[src/rtl/traffic_ctrl_param_if.sv]
`default_nettype none
// ============================================================================
// Module      : traffic_ctrl_param_if
// Description : Pedestrian request inputs plus lamp and walk outputs of the
//               intersection controller.
// Revision    : 1.0
// ============================================================================
interface traffic_ctrl_param_if;
    logic ped_NS;
    logic ped_EW;
    logic ns_red;
    logic ns_yellow;
    logic ns_green;
    logic ew_red;
    logic ew_yellow;
    logic ew_green;
    logic walk_NS;
    logic walk_EW;
    logic ped_wait;

    modport master (
        output ped_NS, ped_EW,
        input  ns_red, ns_yellow, ns_green,
        input  ew_red, ew_yellow, ew_green,
        input  walk_NS, walk_EW, ped_wait
    );

    modport slave (
        input  ped_NS, ped_EW,
        output ns_red, ns_yellow, ns_green,
        output ew_red, ew_yellow, ew_green,
        output walk_NS, walk_EW, ped_wait
    );
endinterface
`default_nettype wire

[src/rtl/traffic_ctrl_param.sv]
`default_nettype none
// ============================================================================
// Module      : traffic_ctrl_param
// Description : Two-way intersection controller with pedestrian walk latches
//               and early green termination on an opposing request.
// Revision    : 1.0
// ============================================================================
module traffic_ctrl_param #(
    parameter int MIN_GREEN   = 10,
    parameter int MAX_GREEN   = 40,
    parameter int YELLOW_TIME = 4,
    parameter int ALLRED_TIME = 2,
    parameter int WALK_TIME   = 6,
    parameter int CNT_W       = 8
) (
    input  wire logic             clk,
    input  wire logic             rst,
    traffic_ctrl_param_if.slave   bus
);

    typedef enum logic [2:0] {
        S_NS_GREEN  = 3'd0,
        S_NS_YELLOW = 3'd1,
        S_RED1      = 3'd2,
        S_EW_GREEN  = 3'd3,
        S_EW_YELLOW = 3'd4,
        S_RED2      = 3'd5
    } state_t;

    localparam logic [CNT_W-1:0] C_MIN_LAST  = CNT_W'(MIN_GREEN - 1);
    localparam logic [CNT_W-1:0] C_MAX_LAST  = CNT_W'(MAX_GREEN - 1);
    localparam logic [CNT_W-1:0] C_MAX       = CNT_W'(MAX_GREEN);
    localparam logic [CNT_W-1:0] C_YEL_LAST  = CNT_W'(YELLOW_TIME - 1);
    localparam logic [CNT_W-1:0] C_AR_LAST   = CNT_W'(ALLRED_TIME - 1);
    localparam logic [CNT_W-1:0] C_WALK_LAST = CNT_W'(WALK_TIME - 1);

    // Lamp vector order: {ns_red, ns_yellow, ns_green, ew_red, ew_yellow, ew_green}
    localparam logic [5:0] C_LAMP_NSG = 6'b001_100;
    localparam logic [5:0] C_LAMP_NSY = 6'b010_100;
    localparam logic [5:0] C_LAMP_RED = 6'b100_100;
    localparam logic [5:0] C_LAMP_EWG = 6'b100_001;
    localparam logic [5:0] C_LAMP_EWY = 6'b100_010;

    state_t             state_q, state_d;
    logic [CNT_W-1:0]   timer_q, timer_d;
    logic               req_ns_q, req_ns_d;
    logic               req_ew_q, req_ew_d;
    logic               walk_ns_q, walk_ns_d;
    logic               walk_ew_q, walk_ew_d;
    logic               ped_wait_q, ped_wait_d;
    logic [5:0]         lamps_q, lamps_d;

    logic               w_enter;
    logic               w_enter_ns;
    logic               w_enter_ew;
    logic               w_want_ns;
    logic               w_want_ew;

    always_comb begin
        state_d    = state_q;
        timer_d    = timer_q;
        lamps_d    = C_LAMP_NSG;
        w_want_ns  = req_ns_q | bus.ped_NS;
        w_want_ew  = req_ew_q | bus.ped_EW;

        // The raw request counts as "observed" in the same cycle, so a
        // pulse late in green ends it at the end of that very cycle.
        case (state_q)
            S_NS_GREEN:  if (timer_q == C_MAX_LAST || (w_want_ew && timer_q >= C_MIN_LAST))
                             state_d = S_NS_YELLOW;
            S_NS_YELLOW: if (timer_q == C_YEL_LAST) state_d = S_RED1;
            S_RED1:      if (timer_q == C_AR_LAST)  state_d = S_EW_GREEN;
            S_EW_GREEN:  if (timer_q == C_MAX_LAST || (w_want_ns && timer_q >= C_MIN_LAST))
                             state_d = S_EW_YELLOW;
            S_EW_YELLOW: if (timer_q == C_YEL_LAST) state_d = S_RED2;
            S_RED2:      if (timer_q == C_AR_LAST)  state_d = S_NS_GREEN;
            default:     state_d = S_NS_GREEN;
        endcase

        w_enter    = (state_d != state_q);
        w_enter_ns = w_enter && (state_d == S_NS_GREEN);
        w_enter_ew = w_enter && (state_d == S_EW_GREEN);

        if (w_enter)
            timer_d = '0;
        else if (timer_q != C_MAX)
            timer_d = timer_q + 1'b1;

        // Clearing on green entry beats a simultaneous set; a held button
        // re-latches on the following edge and waits for the next green.
        req_ns_d   = w_enter_ns ? 1'b0 : w_want_ns;
        req_ew_d   = w_enter_ew ? 1'b0 : w_want_ew;
        ped_wait_d = req_ns_d | req_ew_d;

        walk_ns_d  = w_enter_ns ? w_want_ns
                   : (walk_ns_q && state_d == S_NS_GREEN && timer_q < C_WALK_LAST);
        walk_ew_d  = w_enter_ew ? w_want_ew
                   : (walk_ew_q && state_d == S_EW_GREEN && timer_q < C_WALK_LAST);

        case (state_d)
            S_NS_GREEN:  lamps_d = C_LAMP_NSG;
            S_NS_YELLOW: lamps_d = C_LAMP_NSY;
            S_EW_GREEN:  lamps_d = C_LAMP_EWG;
            S_EW_YELLOW: lamps_d = C_LAMP_EWY;
            default:     lamps_d = C_LAMP_RED;
        endcase
    end

    always_ff @(posedge clk) begin
        if (rst) begin
            state_q    <= S_NS_GREEN;
            timer_q    <= '0;
            req_ns_q   <= 1'b0;
            req_ew_q   <= 1'b0;
            walk_ns_q  <= 1'b0;
            walk_ew_q  <= 1'b0;
            ped_wait_q <= 1'b0;
            lamps_q    <= C_LAMP_NSG;
        end else begin
            state_q    <= state_d;
            timer_q    <= timer_d;
            req_ns_q   <= req_ns_d;
            req_ew_q   <= req_ew_d;
            walk_ns_q  <= walk_ns_d;
            walk_ew_q  <= walk_ew_d;
            ped_wait_q <= ped_wait_d;
            lamps_q    <= lamps_d;
        end
    end

    assign bus.ns_red    = lamps_q[5];
    assign bus.ns_yellow = lamps_q[4];
    assign bus.ns_green  = lamps_q[3];
    assign bus.ew_red    = lamps_q[2];
    assign bus.ew_yellow = lamps_q[1];
    assign bus.ew_green  = lamps_q[0];
    assign bus.walk_NS   = walk_ns_q;
    assign bus.walk_EW   = walk_ew_q;
    assign bus.ped_wait  = ped_wait_q;

endmodule
`default_nettype wire

[src/flat_wrapper.sv]
// flat-port wrapper written by rule: the top's interface ports become plain ports
module traffic_ctrl_param_flat 
#(
    parameter int MIN_GREEN   = 10,
    parameter int MAX_GREEN   = 40,
    parameter int YELLOW_TIME = 4,
    parameter int ALLRED_TIME = 2,
    parameter int WALK_TIME   = 6,
    parameter int CNT_W       = 8
)
  (clk, rst, bus_ped_NS, bus_ped_EW, bus_ns_red, bus_ns_yellow, bus_ns_green, bus_ew_red, bus_ew_yellow, bus_ew_green, bus_walk_NS, bus_walk_EW, bus_ped_wait);
  traffic_ctrl_param_if bus_i ();
  input  wire logic clk;
  input  wire logic rst;
  input wire logic [$bits(bus_i.ped_NS)-1:0] bus_ped_NS;
  input wire logic [$bits(bus_i.ped_EW)-1:0] bus_ped_EW;
  output wire logic [$bits(bus_i.ns_red)-1:0] bus_ns_red;
  output wire logic [$bits(bus_i.ns_yellow)-1:0] bus_ns_yellow;
  output wire logic [$bits(bus_i.ns_green)-1:0] bus_ns_green;
  output wire logic [$bits(bus_i.ew_red)-1:0] bus_ew_red;
  output wire logic [$bits(bus_i.ew_yellow)-1:0] bus_ew_yellow;
  output wire logic [$bits(bus_i.ew_green)-1:0] bus_ew_green;
  output wire logic [$bits(bus_i.walk_NS)-1:0] bus_walk_NS;
  output wire logic [$bits(bus_i.walk_EW)-1:0] bus_walk_EW;
  output wire logic [$bits(bus_i.ped_wait)-1:0] bus_ped_wait;
  assign bus_i.ped_NS = bus_ped_NS;
  assign bus_i.ped_EW = bus_ped_EW;
  assign bus_ns_red = bus_i.ns_red;
  assign bus_ns_yellow = bus_i.ns_yellow;
  assign bus_ns_green = bus_i.ns_green;
  assign bus_ew_red = bus_i.ew_red;
  assign bus_ew_yellow = bus_i.ew_yellow;
  assign bus_ew_green = bus_i.ew_green;
  assign bus_walk_NS = bus_i.walk_NS;
  assign bus_walk_EW = bus_i.walk_EW;
  assign bus_ped_wait = bus_i.ped_wait;
  traffic_ctrl_param #(.MIN_GREEN(MIN_GREEN), .MAX_GREEN(MAX_GREEN), .YELLOW_TIME(YELLOW_TIME), .ALLRED_TIME(ALLRED_TIME), .WALK_TIME(WALK_TIME), .CNT_W(CNT_W)) u_core (.clk(clk), .rst(rst), .bus(bus_i));
endmodule
[config.mk]
export PLATFORM = ihp-sg13g2
export DESIGN_NAME = traffic_ctrl_param_flat
export DESIGN_NICKNAME = d
export VERILOG_FILES = /design/src/rtl/traffic_ctrl_param_if.sv /design/src/rtl/traffic_ctrl_param.sv /design/src/flat_wrapper.sv
export SDC_FILE = /design/constraint.sdc
export NUM_CORES = 1
export LEC_CHECK = 0
export BUFFER_PORTS_ARGS = -buffer_cell sg13g2_buf_4
export CAP_MARGIN = 20
export CORE_MARGIN = 24
export CORE_UTILIZATION = 50
export CTS_BUF_LIST = sg13g2_buf_16
export DETAILED_ROUTE_END_ITERATION = 10
export PLACE_DENSITY = 0.74
export REMOVE_ABC_BUFFERS = 1
export SYNTH_ARGS = -nofsm -noshare
export SYNTH_HDL_FRONTEND = slang
export SYNTH_SLANG_ARGS = --single-unit
[constraint.sdc]
create_clock -name clk -period 1.8 [get_ports clk]
set_clock_uncertainty 0.15 [all_clocks]
set_input_delay 0.27 -clock clk [delete_from_list [all_inputs] [get_ports clk]]
set_output_delay 0.27 -clock clk [all_outputs]
set_load 0.01 [all_outputs]
After elaboration in Yosys (flattened, before gate mapping) --
Index checks and enable logic that the tools add are counted.
Cells by class: reductions and logical operators 13, multiplexer cells 12, magnitude comparators 2, eq/ne operators 13, bitwise operators 3, add/subtract/negate cells 1
Operator list (number):
- one-hot mux 6 bit (4 select lines) | 1
- 2-to-1 mux 3 bit | 6
- one-hot mux 3 bit (6 select lines) | 1
- equality test 3 x 2 -> 1 bit, second input constant | 3
- equality test 3 bit, second input constant | 3
- adder 8 x 1 -> 8 bit, second input constant | 1
- equality test 8 x 1 -> 1 bit, second input constant | 1
- equality test 8 x 2 -> 1 bit, second input constant | 1
- equality test 8 x 6 -> 1 bit, second input constant | 1
- greater-or-equal comparator 8 x 4 -> 1 bit, second input constant | 1
- logical AND 1 bit | 8
- less-than comparator 8 x 3 -> 1 bit, second input constant | 1
- inequality test 8 x 6 -> 1 bit, second input constant | 1
- equality test 3 x 1 -> 1 bit, second input constant | 2
- logical NOT 3 bit | 2
- 2-to-1 mux 1 bit | 4
- inequality test 3 bit | 1
- bitwise OR 1 bit | 3
- logical OR 1 bit | 2
- OR reduction 2 bit | 1
Storage, ports and cells: logic and storage cells 52, bits in registers 22, bits of input ports 4

Logic depth before layout (Yosys ltp) --
Gate-level depths: netlist of run 1.
word-level depth 9, gate-level depth with buffers 9

Least setup slack after synthesis of run 1 --
No wires, ideal clock.
path kind register to register, from register u_core.timer_q[2], to register u_core.timer_q[1], stages on the path, launching flop included 7, slack 0.272 ns, setup time 0.118 ns, data required time 1.532 ns, arrival 1.260 ns, path buffers 0, period minus slack after synthesis 1.528 ns, cell sequence dfrbpq_1 > nor4_2 > nand3_1 > mux2_1 > a221oi_1 > nand2_2 > mux2_1
Between the ends: word-level cells in the longest chain between the ends 7
RTL lines:
- start: declaration | RTL line traffic_ctrl_param.sv:45 | logic [CNT_W-1:0] timer_q, timer_d;
- start signal: assignment | RTL line traffic_ctrl_param.sv:121 | timer_q <= timer_d;
- greater-or-equal comparator 8 x 4 -> 1 bit | RTL line traffic_ctrl_param.sv:69, traffic_ctrl_param.sv:73
- logical AND 1 bit, on equally long branches | RTL line traffic_ctrl_param.sv:73, traffic_ctrl_param.sv:69
- logical OR 1 bit, on equally long branches | RTL line traffic_ctrl_param.sv:73, traffic_ctrl_param.sv:69
- 2-to-1 mux 3 bit, on equally long branches | RTL line traffic_ctrl_param.sv:73, traffic_ctrl_param.sv:69
- one-hot mux 3 bit (6 select lines) | RTL line traffic_ctrl_param.sv:68 | case (state_q)
- inequality test 3 bit | RTL line traffic_ctrl_param.sv:80 | w_enter = (state_d != state_q);
- OR reduction 2 bit (no source line)
Parallel ways exist; a longest one is shown, timed or not. A chain may end at the register's enable or synchronous reset.

Worst setup path in the final report of run 1 --
from register u_core.timer_q[2], to register u_core.walk_ns_q, in the netlist u_core.bus.walk_NS
Between the ends: word-level cells in the longest chain between the ends 9
RTL lines:
- greater-or-equal comparator 8 x 4 -> 1 bit | RTL line traffic_ctrl_param.sv:69, traffic_ctrl_param.sv:73
- logical AND 1 bit, on equally long branches | RTL line traffic_ctrl_param.sv:73, traffic_ctrl_param.sv:69
- logical OR 1 bit, on equally long branches | RTL line traffic_ctrl_param.sv:73, traffic_ctrl_param.sv:69
- 2-to-1 mux 3 bit, on equally long branches | RTL line traffic_ctrl_param.sv:73, traffic_ctrl_param.sv:69
- one-hot mux 3 bit (6 select lines) | RTL line traffic_ctrl_param.sv:68
- logical NOT 3 bit | RTL line traffic_ctrl_param.sv:81, traffic_ctrl_param.sv:96
- logical AND 1 bit (2 in series) | RTL line traffic_ctrl_param.sv:96 | : (walk_ns_q && state_d == S_NS_GREEN && timer_q < C_WALK_LAST);
- 2-to-1 mux 1 bit * | RTL line traffic_ctrl_param.sv:95 | walk_ns_d = w_enter_ns ? w_want_ns
- end signal: assignment | RTL line traffic_ctrl_param.sv:124 | walk_ns_q <= walk_ns_d;
- end: declaration | RTL line traffic_ctrl_param.sv:48 | logic walk_ns_q, walk_ns_d;
Mark *: on every way between the ends. The rest lies on a longest branch, timed or not.

==> results, run 1 <==
- A synthesized cell averages between 15 and 20 um^2.
- In this run the clock root is driven by a buf_16.
- Setup repair after global routing left no endpoint under its margin.
- The TritonCTS sink count is 22.
- Global routing finished with a remaining overflow of 0.
- For this run, the total global-route usage over all layers was measured as 0.0441.
- The smallest clock period supported by the final layout is computed as 1700 ps.
- The arrival time of data at the critical path endpoint is 1570 ps.
- Input and output buffers added on the ports amount to 12.
- The number of antenna violations at the first check in global routing came to 0.
- The cell leakage power is 110 nW.
- Among all flip-flop cells after synthesis, the most frequent one is dfrbpq_1.
- The total of max-cap violations is 0.
- The power density relative to cell area is 435 mW/mm^2.
- Measured along the x axis, the die boundary spans between 100 and 150 um.
- The initial core utilization is 0.542.
- The net count reported at finish is 204.
- The number of H-tree levels is 2.
- The flow ran to the end, and the final reports show no timing, DRC or antenna violations.
- The number of top-level pins is 13.
- In the layout the commonest cells are 22 x dfrbpq_1, 22 x tiehi, 19 x nand2_1.
- In the post-synthesis netlist, the biggest area contributors are dfrbpq_1 45%, nand2_1 5.7%, o21ai_1 5.7%.
- The final number of max-transition violations was 0.
- The number of max-fanout violations in the final report is 0.
- The data required time of the worst path is 1670 ps.
- The number of different library cells in the post-synthesis netlist is 29.
- The fraction of final layout cells with drive strength greater than 1 is 0.110.
- Relative to the synthesized area, the layout overhead comes to 23.4%.
- The number of antenna diodes in the final layout is 0.
- The global-route wire length before repair is 6.81 mm.
- The via count of the first global-routing pass is 1114.
- The CTS tree is done.
- The area of the core is 0.00444 mm^2.
- The launching element type of the critical path is a flip-flop.
- Clock tree synthesis inserted a total of 5 buffers.
- The path class of the tightest hold or removal check is primary input to flip-flop.
- The worst-margin pin slew is approximately 240 ps.
- Summing over every cut layer, the via total after detailed routing is between 1k and 1.5k.
- The largest net degree at the start of global routing is 9.
- The design received a total of 0 well taps at floorplan.
- The accumulated negative setup slack is 0 ps.
- Fill cells in the final layout number 227.
- In the global route stage, Metal2 resource usage came out at 0.115.
- The detailed-route wire length per cell is 21.0 um.
- The netlist area before placement is 0.00241 mm^2.
- STA classifies the critical path endpoint as a flip-flop.
- In this run the worst path has a maximum fanout of 8.
- In this run the cell area measured after placement is 0.00271 mm^2.
- For this run, global-route usage on Metal3 was measured as 0.0663.
- The die covers 0.0138 mm^2.
- The peak ir drop on the vdd network is 0.00259 V.
- The ratio of routed vias to standard cells is 5.93.
- The clock-pin slew reported for the worst setup and hold paths after clock tree synthesis is around 20 ps.
- The fraction of post-synthesis cell area in the top cell type by area is 0.448.
- In the synthesized netlist, the number of instances is about 160.
- The detailed-routing iteration count for the pre-antenna-repair pass is 4.
- The number of design rule violations left after detail routing is 0.
- The total of endpoints with negative setup slack in the final report is 0.
- After the first detailed-routing iteration, the DRC count stood at 119.
- The chip height is 117 um.
- In this run the deepest clock path goes through 2 buffers.
- The post-DP HPWL is about 3.3 mm.
- The kind of critical path is flip-flop to flip-flop.
- The Metal4 track demand over resource in global routing is 0.000337.
- The most crowded layer after global routing is Metal2.
- The post-synthesis cell type with the largest combined area is dfrbpq_1.
- The relative slew slack is 0.904.
- The count of yosys warnings during synthesis is 1.
- The final weighted congestion of routability-driven global placement is 0.478.
- The post-detailed-routing wire length is between 4 and 5 mm.
- The top achievable clock speed is 0.587 GHz.
- Overall power consumption after layout is estimated at 1.29 mW.
- Row generation in the floorplan step produced 17 rows.
- Dividing the final minimum period by the clock period gives 0.946.
- The post-synthesis sequential element count is 22.
- With fillers left out, the area of the finished cells amounts to 0.00297 mm^2.
- The number of hold violations in the final report is 0.
- The insertion delay to the later sink of the worst-skew pair is roughly 130 ps.
- The proportion of synthesized chip area in sequential cells is 0.448.
- The number of antenna-violating nets in the routed design is 0.
==> what timing repair did <==
item	4_1_cts	5_1_grt
endpoints found under the setup margin	0	7
setup buffers	0	1
hold buffers	0	0
resized for setup	0	3
==> synthesized netlist by cell type, drive strengths merged (3+ instances only) <==
| cell type | count |
|---|---|
| a21o | 5 |
| a21oi | 6 |
| a221oi | 3 |
| and2 | 5 |
| and4 | 6 |
| buf | 8 |
| dfrbpq | 22 |
| inv | 5 |
| nand2 | 20 |
| nand3 | 12 |
| nand4 | 3 |
| nor2 | 11 |
| nor2b | 7 |
| nor3 | 4 |
| o21ai | 15 |
| or2 | 5 |
| xnor2 | 5 |
==> sequential cells by signal (all words and copies together), names as in the netlist <==
name,flops
u_core.state_q,3
u_core.bus.walk_NS,1
u_core.bus.ped_wait,1
u_core.lamps_q,6
u_core.req_ns_q,1
u_core.bus.walk_EW,1
u_core.req_ew_q,1
u_core.timer_q,8
==> cells by family (layout without fill, tap and decap cells) <==
group                     Yosys count  after routing  synth area share
and+or+nand+nor                    81             81             0.311
AOI/OAI and AO/OA                  29             29             0.124
DFF                                22             22             0.448
buffers and inverters              13             37            0.0566
xor gates and xnor gates            7              7            0.0422
muxes                               2              2            0.0151
other                               1             22           0.00302
==> area by class of cell <==
class                      count  area [um^2]  share of cell area
tie                           22          160              0.0538
multi-input combinational    119         1200               0.403
clock inverter                 2         10.9             0.00367
timing repair buffer          25          270              0.0911
sequential                    22         1080               0.363
clock buffer                   5          227              0.0764
inverter                       5         27.2             0.00917
==> final timing paths <==
| check | startpoint | to | slack (ps) | cells past startpoint |
|---|---|---|---|---|
| min reg2reg | u_core.bus.walk_EW | u_core.bus.walk_EW | 160 | 2 |
| max | u_core.timer_q[2] | u_core.bus.walk_NS | 100 | 7 |
| max reg2reg | u_core.timer_q[2] | u_core.bus.walk_NS | 100 | 7 |
| min | rst | u_core.state_q[2] | 150 | 2 |
==> power by group <==
group          total (mW)  switching, mW  internal, mW
Sequential          0.675        0.00720         0.668
Clock               0.558          0.151         0.407
Combinational      0.0572         0.0337        0.0235
==> worst max-delay path, stage by stage (launching register included) <==
cell,delay (ps)
dfrbpq_1,250
nor4_2,200
nand3_1,160
mux2_1,160
a221oi_1,240
buf_1,130
and4_1,190
a21o_1,120
==> through the flow <==
step                utilization  hold WS [ps]  cells  setup slack, ps
finish                    0.668           148    200             97.3
global route              0.668           146    200             14.0
CTS                       0.664           139    199              112
detailed placement        0.610           152    192              118
global placement          0.610           155    192              172
floorplan                     -           143    168              272
==> routing by layer <==
layer   routed length [um]  part of all wire
Metal2                2240              0.53
Metal4                 250             0.060
Metal5                   0                 0
Metal3                1710              0.41
Power figures use the tool's default switching activity.
==> run 2: changes to the inputs <==
--- a/config.mk
+++ b/config.mk
@@ -11,6 +11,7 @@
 export CORE_UTILIZATION = 50
 export CTS_BUF_LIST = sg13g2_buf_16
 export DETAILED_ROUTE_END_ITERATION = 10
+export GPL_ROUTABILITY_DRIVEN = 0
 export PLACE_DENSITY = 0.74
 export REMOVE_ABC_BUFFERS = 1
 export SYNTH_ARGS = -nofsm -noshare
==> constraint.sdc (replaced) <==
create_clock -name clk -period 2 [get_ports clk]
set_clock_uncertainty 0.15 [all_clocks]
set_input_delay 0.3 -clock clk [delete_from_list [all_inputs] [get_ports clk]]
set_output_delay 0.3 -clock clk [all_outputs]
set_load 0.01 [all_outputs]
==> run 2 against run 1 <==
Effect of this change:
- cell area shrank 1.7%
- routed wire length shrank 3.2%
- via count is essentially flat
- highest routed layer unchanged
==> results, run 2 (synthesis gave the netlist of run 1 again) <==
- The flow ran to the end, and the final reports show no timing, DRC or antenna violations.
- Timing would allow up to 0.546 GHz.
- Of the total power, the share spent switching nets is 0.143.
- For the worst setup path, the data arrival time is 1700 ps.
- The worst register-to-register path begins at u_core.timer_q[2].
- CTS placed an instance of buf_16 at the clock tree root.
- In this run the tightest slew margin relative to its limit is 0.878.
- In the final design database the tool counted between 150 and 200 nets.
- The floorplan die area is ~0.014 mm^2.
- The largest net degree at the start of global routing is 9.
- The antenna cell count is 0.
- The CTS tree is done.
- The tapcell count is 0.
- The core region is 0.00444 mm^2.
- The total of endpoints with negative setup slack in the final report is 0.
- The flip-flop count of the largest register after layout is 8.
- The count of fill cells added during filler insertion is 221.
- The worst setup path is launched from a flip-flop.
- The worst-case clock buffer depth is 2.
- The final period utilization is 0.915.
- The final critical delay including setup and external delays is 1830 ps.
- The floorplan die width is ~120 um.
- The worst-case IR drop observed on VDD is about 0.0022 V.
- The later pin in the worst-skew pair is clocked with a latency of 130 ps.
- The detail route stage leaves a number of antenna-violating nets equal to 0.
- The clock net in this run drives a total of 22 sinks.
- The family of cells with the greatest summed delay on the critical path is simple AND/OR/NAND/NOR gates.
- Of the cells placed in the final design, the portion with a size suffix greater than 1 is 0.0974.
- The number of cells on the worst reg-to-reg path is 7.
- The clock network fraction of total power is 0.430.
- The endpoint identified for the worst register-to-register timing path is u_core.timer_q[1].
- By startpoint and endpoint, the worst setup path is classified as flip-flop to flip-flop.
- The signed area change from the synthesized netlist to the final layout is 21.3%.
- The cell row count is 17.
- The worst-case hold path end point is u_core.bus.walk_EW.
- In the routed design, unresolved DRC markers number 0.
- Among all stages on the critical path, the largest delay is contributed by a221oi_1.
- The top register by number of flip-flops is u_core.timer_q.
- The first routing iteration left 133 violations.
- The global router's overall resource usage is 0.0425.
- For this run, the slowest stage of the critical path takes 260 ps.
- For this configuration, the core starts out at a cell density of 0.542.
- The detailed-routing iteration count for the pre-antenna-repair pass is 4.
- In the final layout, the registers with the most flip-flops are u_core.timer_q x8, u_core.lamps_q x6, u_core.state_q x3.
- The maximum fanout along the worst path is 8.
- After clock tree synthesis, the flow added hold-fix buffers numbering 0.
- The area taken by multi-input logic gates is 0.00118 mm^2.
- Once detailed placement completed, the half-perimeter wirelength came to 3.22 mm.
- The cell leakage power is roughly 110 nW.
- The top cell types in the final layout, fill and taps aside, are 22 x dfrbpq_1, 22 x tiehi, 19 x nand2_1.
- Summed over all failing endpoints, the final setup total negative slack is 0 ps.
- The number of max-fanout violations in the final report was 0.
- The worst min-delay path startpoint is u_core.bus.walk_EW.
- The final number of max-transition violations is 0.
- The number of CTS-inserted buffers is 5.
- Of the total power, registers draw 0.526.
- The residual overflow from global routing is 0.
- In the final layout, flip-flops and latches occupy between 0.001 and 0.0015 mm^2.
- The number of gates resized after CTS is 0.
- The combinational share of power is 0.044.
- The number of buffers and inverters on the critical path is 1.
- Once the clock tree was built, the setup fixing pass inserted 0 buffers.
- The number of top-level pins is 13.
- The worst hold path was traced through 2 stages.
- The detailed-route wire length per cell is 20.8 um.
- Traced cell by cell, the critical path runs through nor4_2, nand3_1, mux2_1, a221oi_1, nand2_2, buf_1, mux2_1.
- The ratio of routed vias to standard cells is 6.08.
- The data required time of the worst path is 1870 ps.
- The number of antenna violations at the first check in global routing came to 0.
- Setup repair after global routing left no endpoint under its margin.
- The power dissipated by switching net loads is 0.165 mW.
- Across all register-to-register paths, the minimum setup slack is 170 ps.
- Max-cap violations in this run came to 0.
- Port buffering added 12 buffers.
- The critical path capture point type is a flip-flop.
- The post-route total power is 1.15 mW.
- The most prevalent standard cell on the critical path is mux2_1.
- The worst-margin pin slew is ~310 ps.
- Summing over every cut layer, the via total after detailed routing is 1185.
- In this run the power density over the cells is 395 mW/mm^2.
- The via count of the first global-routing pass was 1116.
- The floorplan step set the die height to approximately 120 um.
- After clock tree synthesis, the clock-pin slew on the worst setup and hold paths is ~20 ps.
- The H-tree generated during clock tree synthesis spans 2 levels.
- The number of hold violations in the final report is 0.
- The first global-routing pass estimated 6.72 mm of wire.
- The path type of the worst min-delay path is flip-flop to flip-flop.
- The internal power summed over all cells is 0.988 mW.
- The post-detailed-routing wire length is 4.07 mm.
run 2: changes by cell type in the layout (fill, tap and decap cells not counted), sizes merged:
cell  delta
buf      -5
run 2: power by group through the flow:
| stage | sequential (mW) | combinational [mW] | clock, mW |
|---|---|---|---|
| floorplan | 0.612 | 0.0305 | 0 |
| global placement | 0.610 | 0.0499 | 0 |
| detailed placement | 0.611 | 0.0498 | 0 |
| CTS | 0.607 | 0.0502 | 0.506 |
| global route | 0.608 | 0.0570 | 0.524 |
| finish | 0.607 | 0.0506 | 0.495 |
run 2: worst max path at each step:
stage                       from                 to  slack [ps]  cells after the start
3_3_place_gp   u_core.timer_q[2]  u_core.timer_q[1]         250                      7
6_report       u_core.timer_q[2]  u_core.timer_q[1]         170                      7
3_5_place_dp   u_core.timer_q[2]  u_core.timer_q[1]         220                      7
4_1_cts        u_core.timer_q[2]  u_core.timer_q[1]         200                      7
2_1_floorplan  u_core.timer_q[2]  u_core.timer_q[1]         470                      6
5_1_grt        u_core.timer_q[2]  u_core.timer_q[1]          50                      7
run 2: layout make-up:
class	count	share of cell area
sequential	22	0.369
clock inverter	2	0.00373
timing repair buffer	20	0.0796
tie	22	0.0547
clock buffer	5	0.0777
inverter	5	0.00932
multi-input combinational	119	0.406
run 2: worst register-to-register path, stage by stage (launching register included):
cell      delay [ps]
dfrbpq_1         250
nor4_2           250
nand3_1          180
mux2_1           170
a221oi_1         260
nand2_2          110
buf_1            180
mux2_1           170
run 2: through the flow:
stage / hold slack (ps) / util / cells / worst slack, ps / area (um^2)
after global routing: 172 / 0.657 / 195 / 52.5 / 2920
after detailed placement: 160 / 0.604 / 188 / 219 / 2680
after floorplan: 143 / - / 168 / 472 / 2450
after CTS: 167 / 0.657 / 195 / 196 / 2920
final: 164 / 0.657 / 195 / 170 / 2920
after global placement: 148 / 0.604 / 188 / 249 / 2680
run 2: per-layer routing:
layer | GRT usage | share of wire | wire length (um)
Metal4 | 0 | 0.056 | 226
Metal5 | 0 | 0 | 0
Metal3 | 0.0658 | 0.41 | 1680
Metal2 | 0.109 | 0.53 | 2160
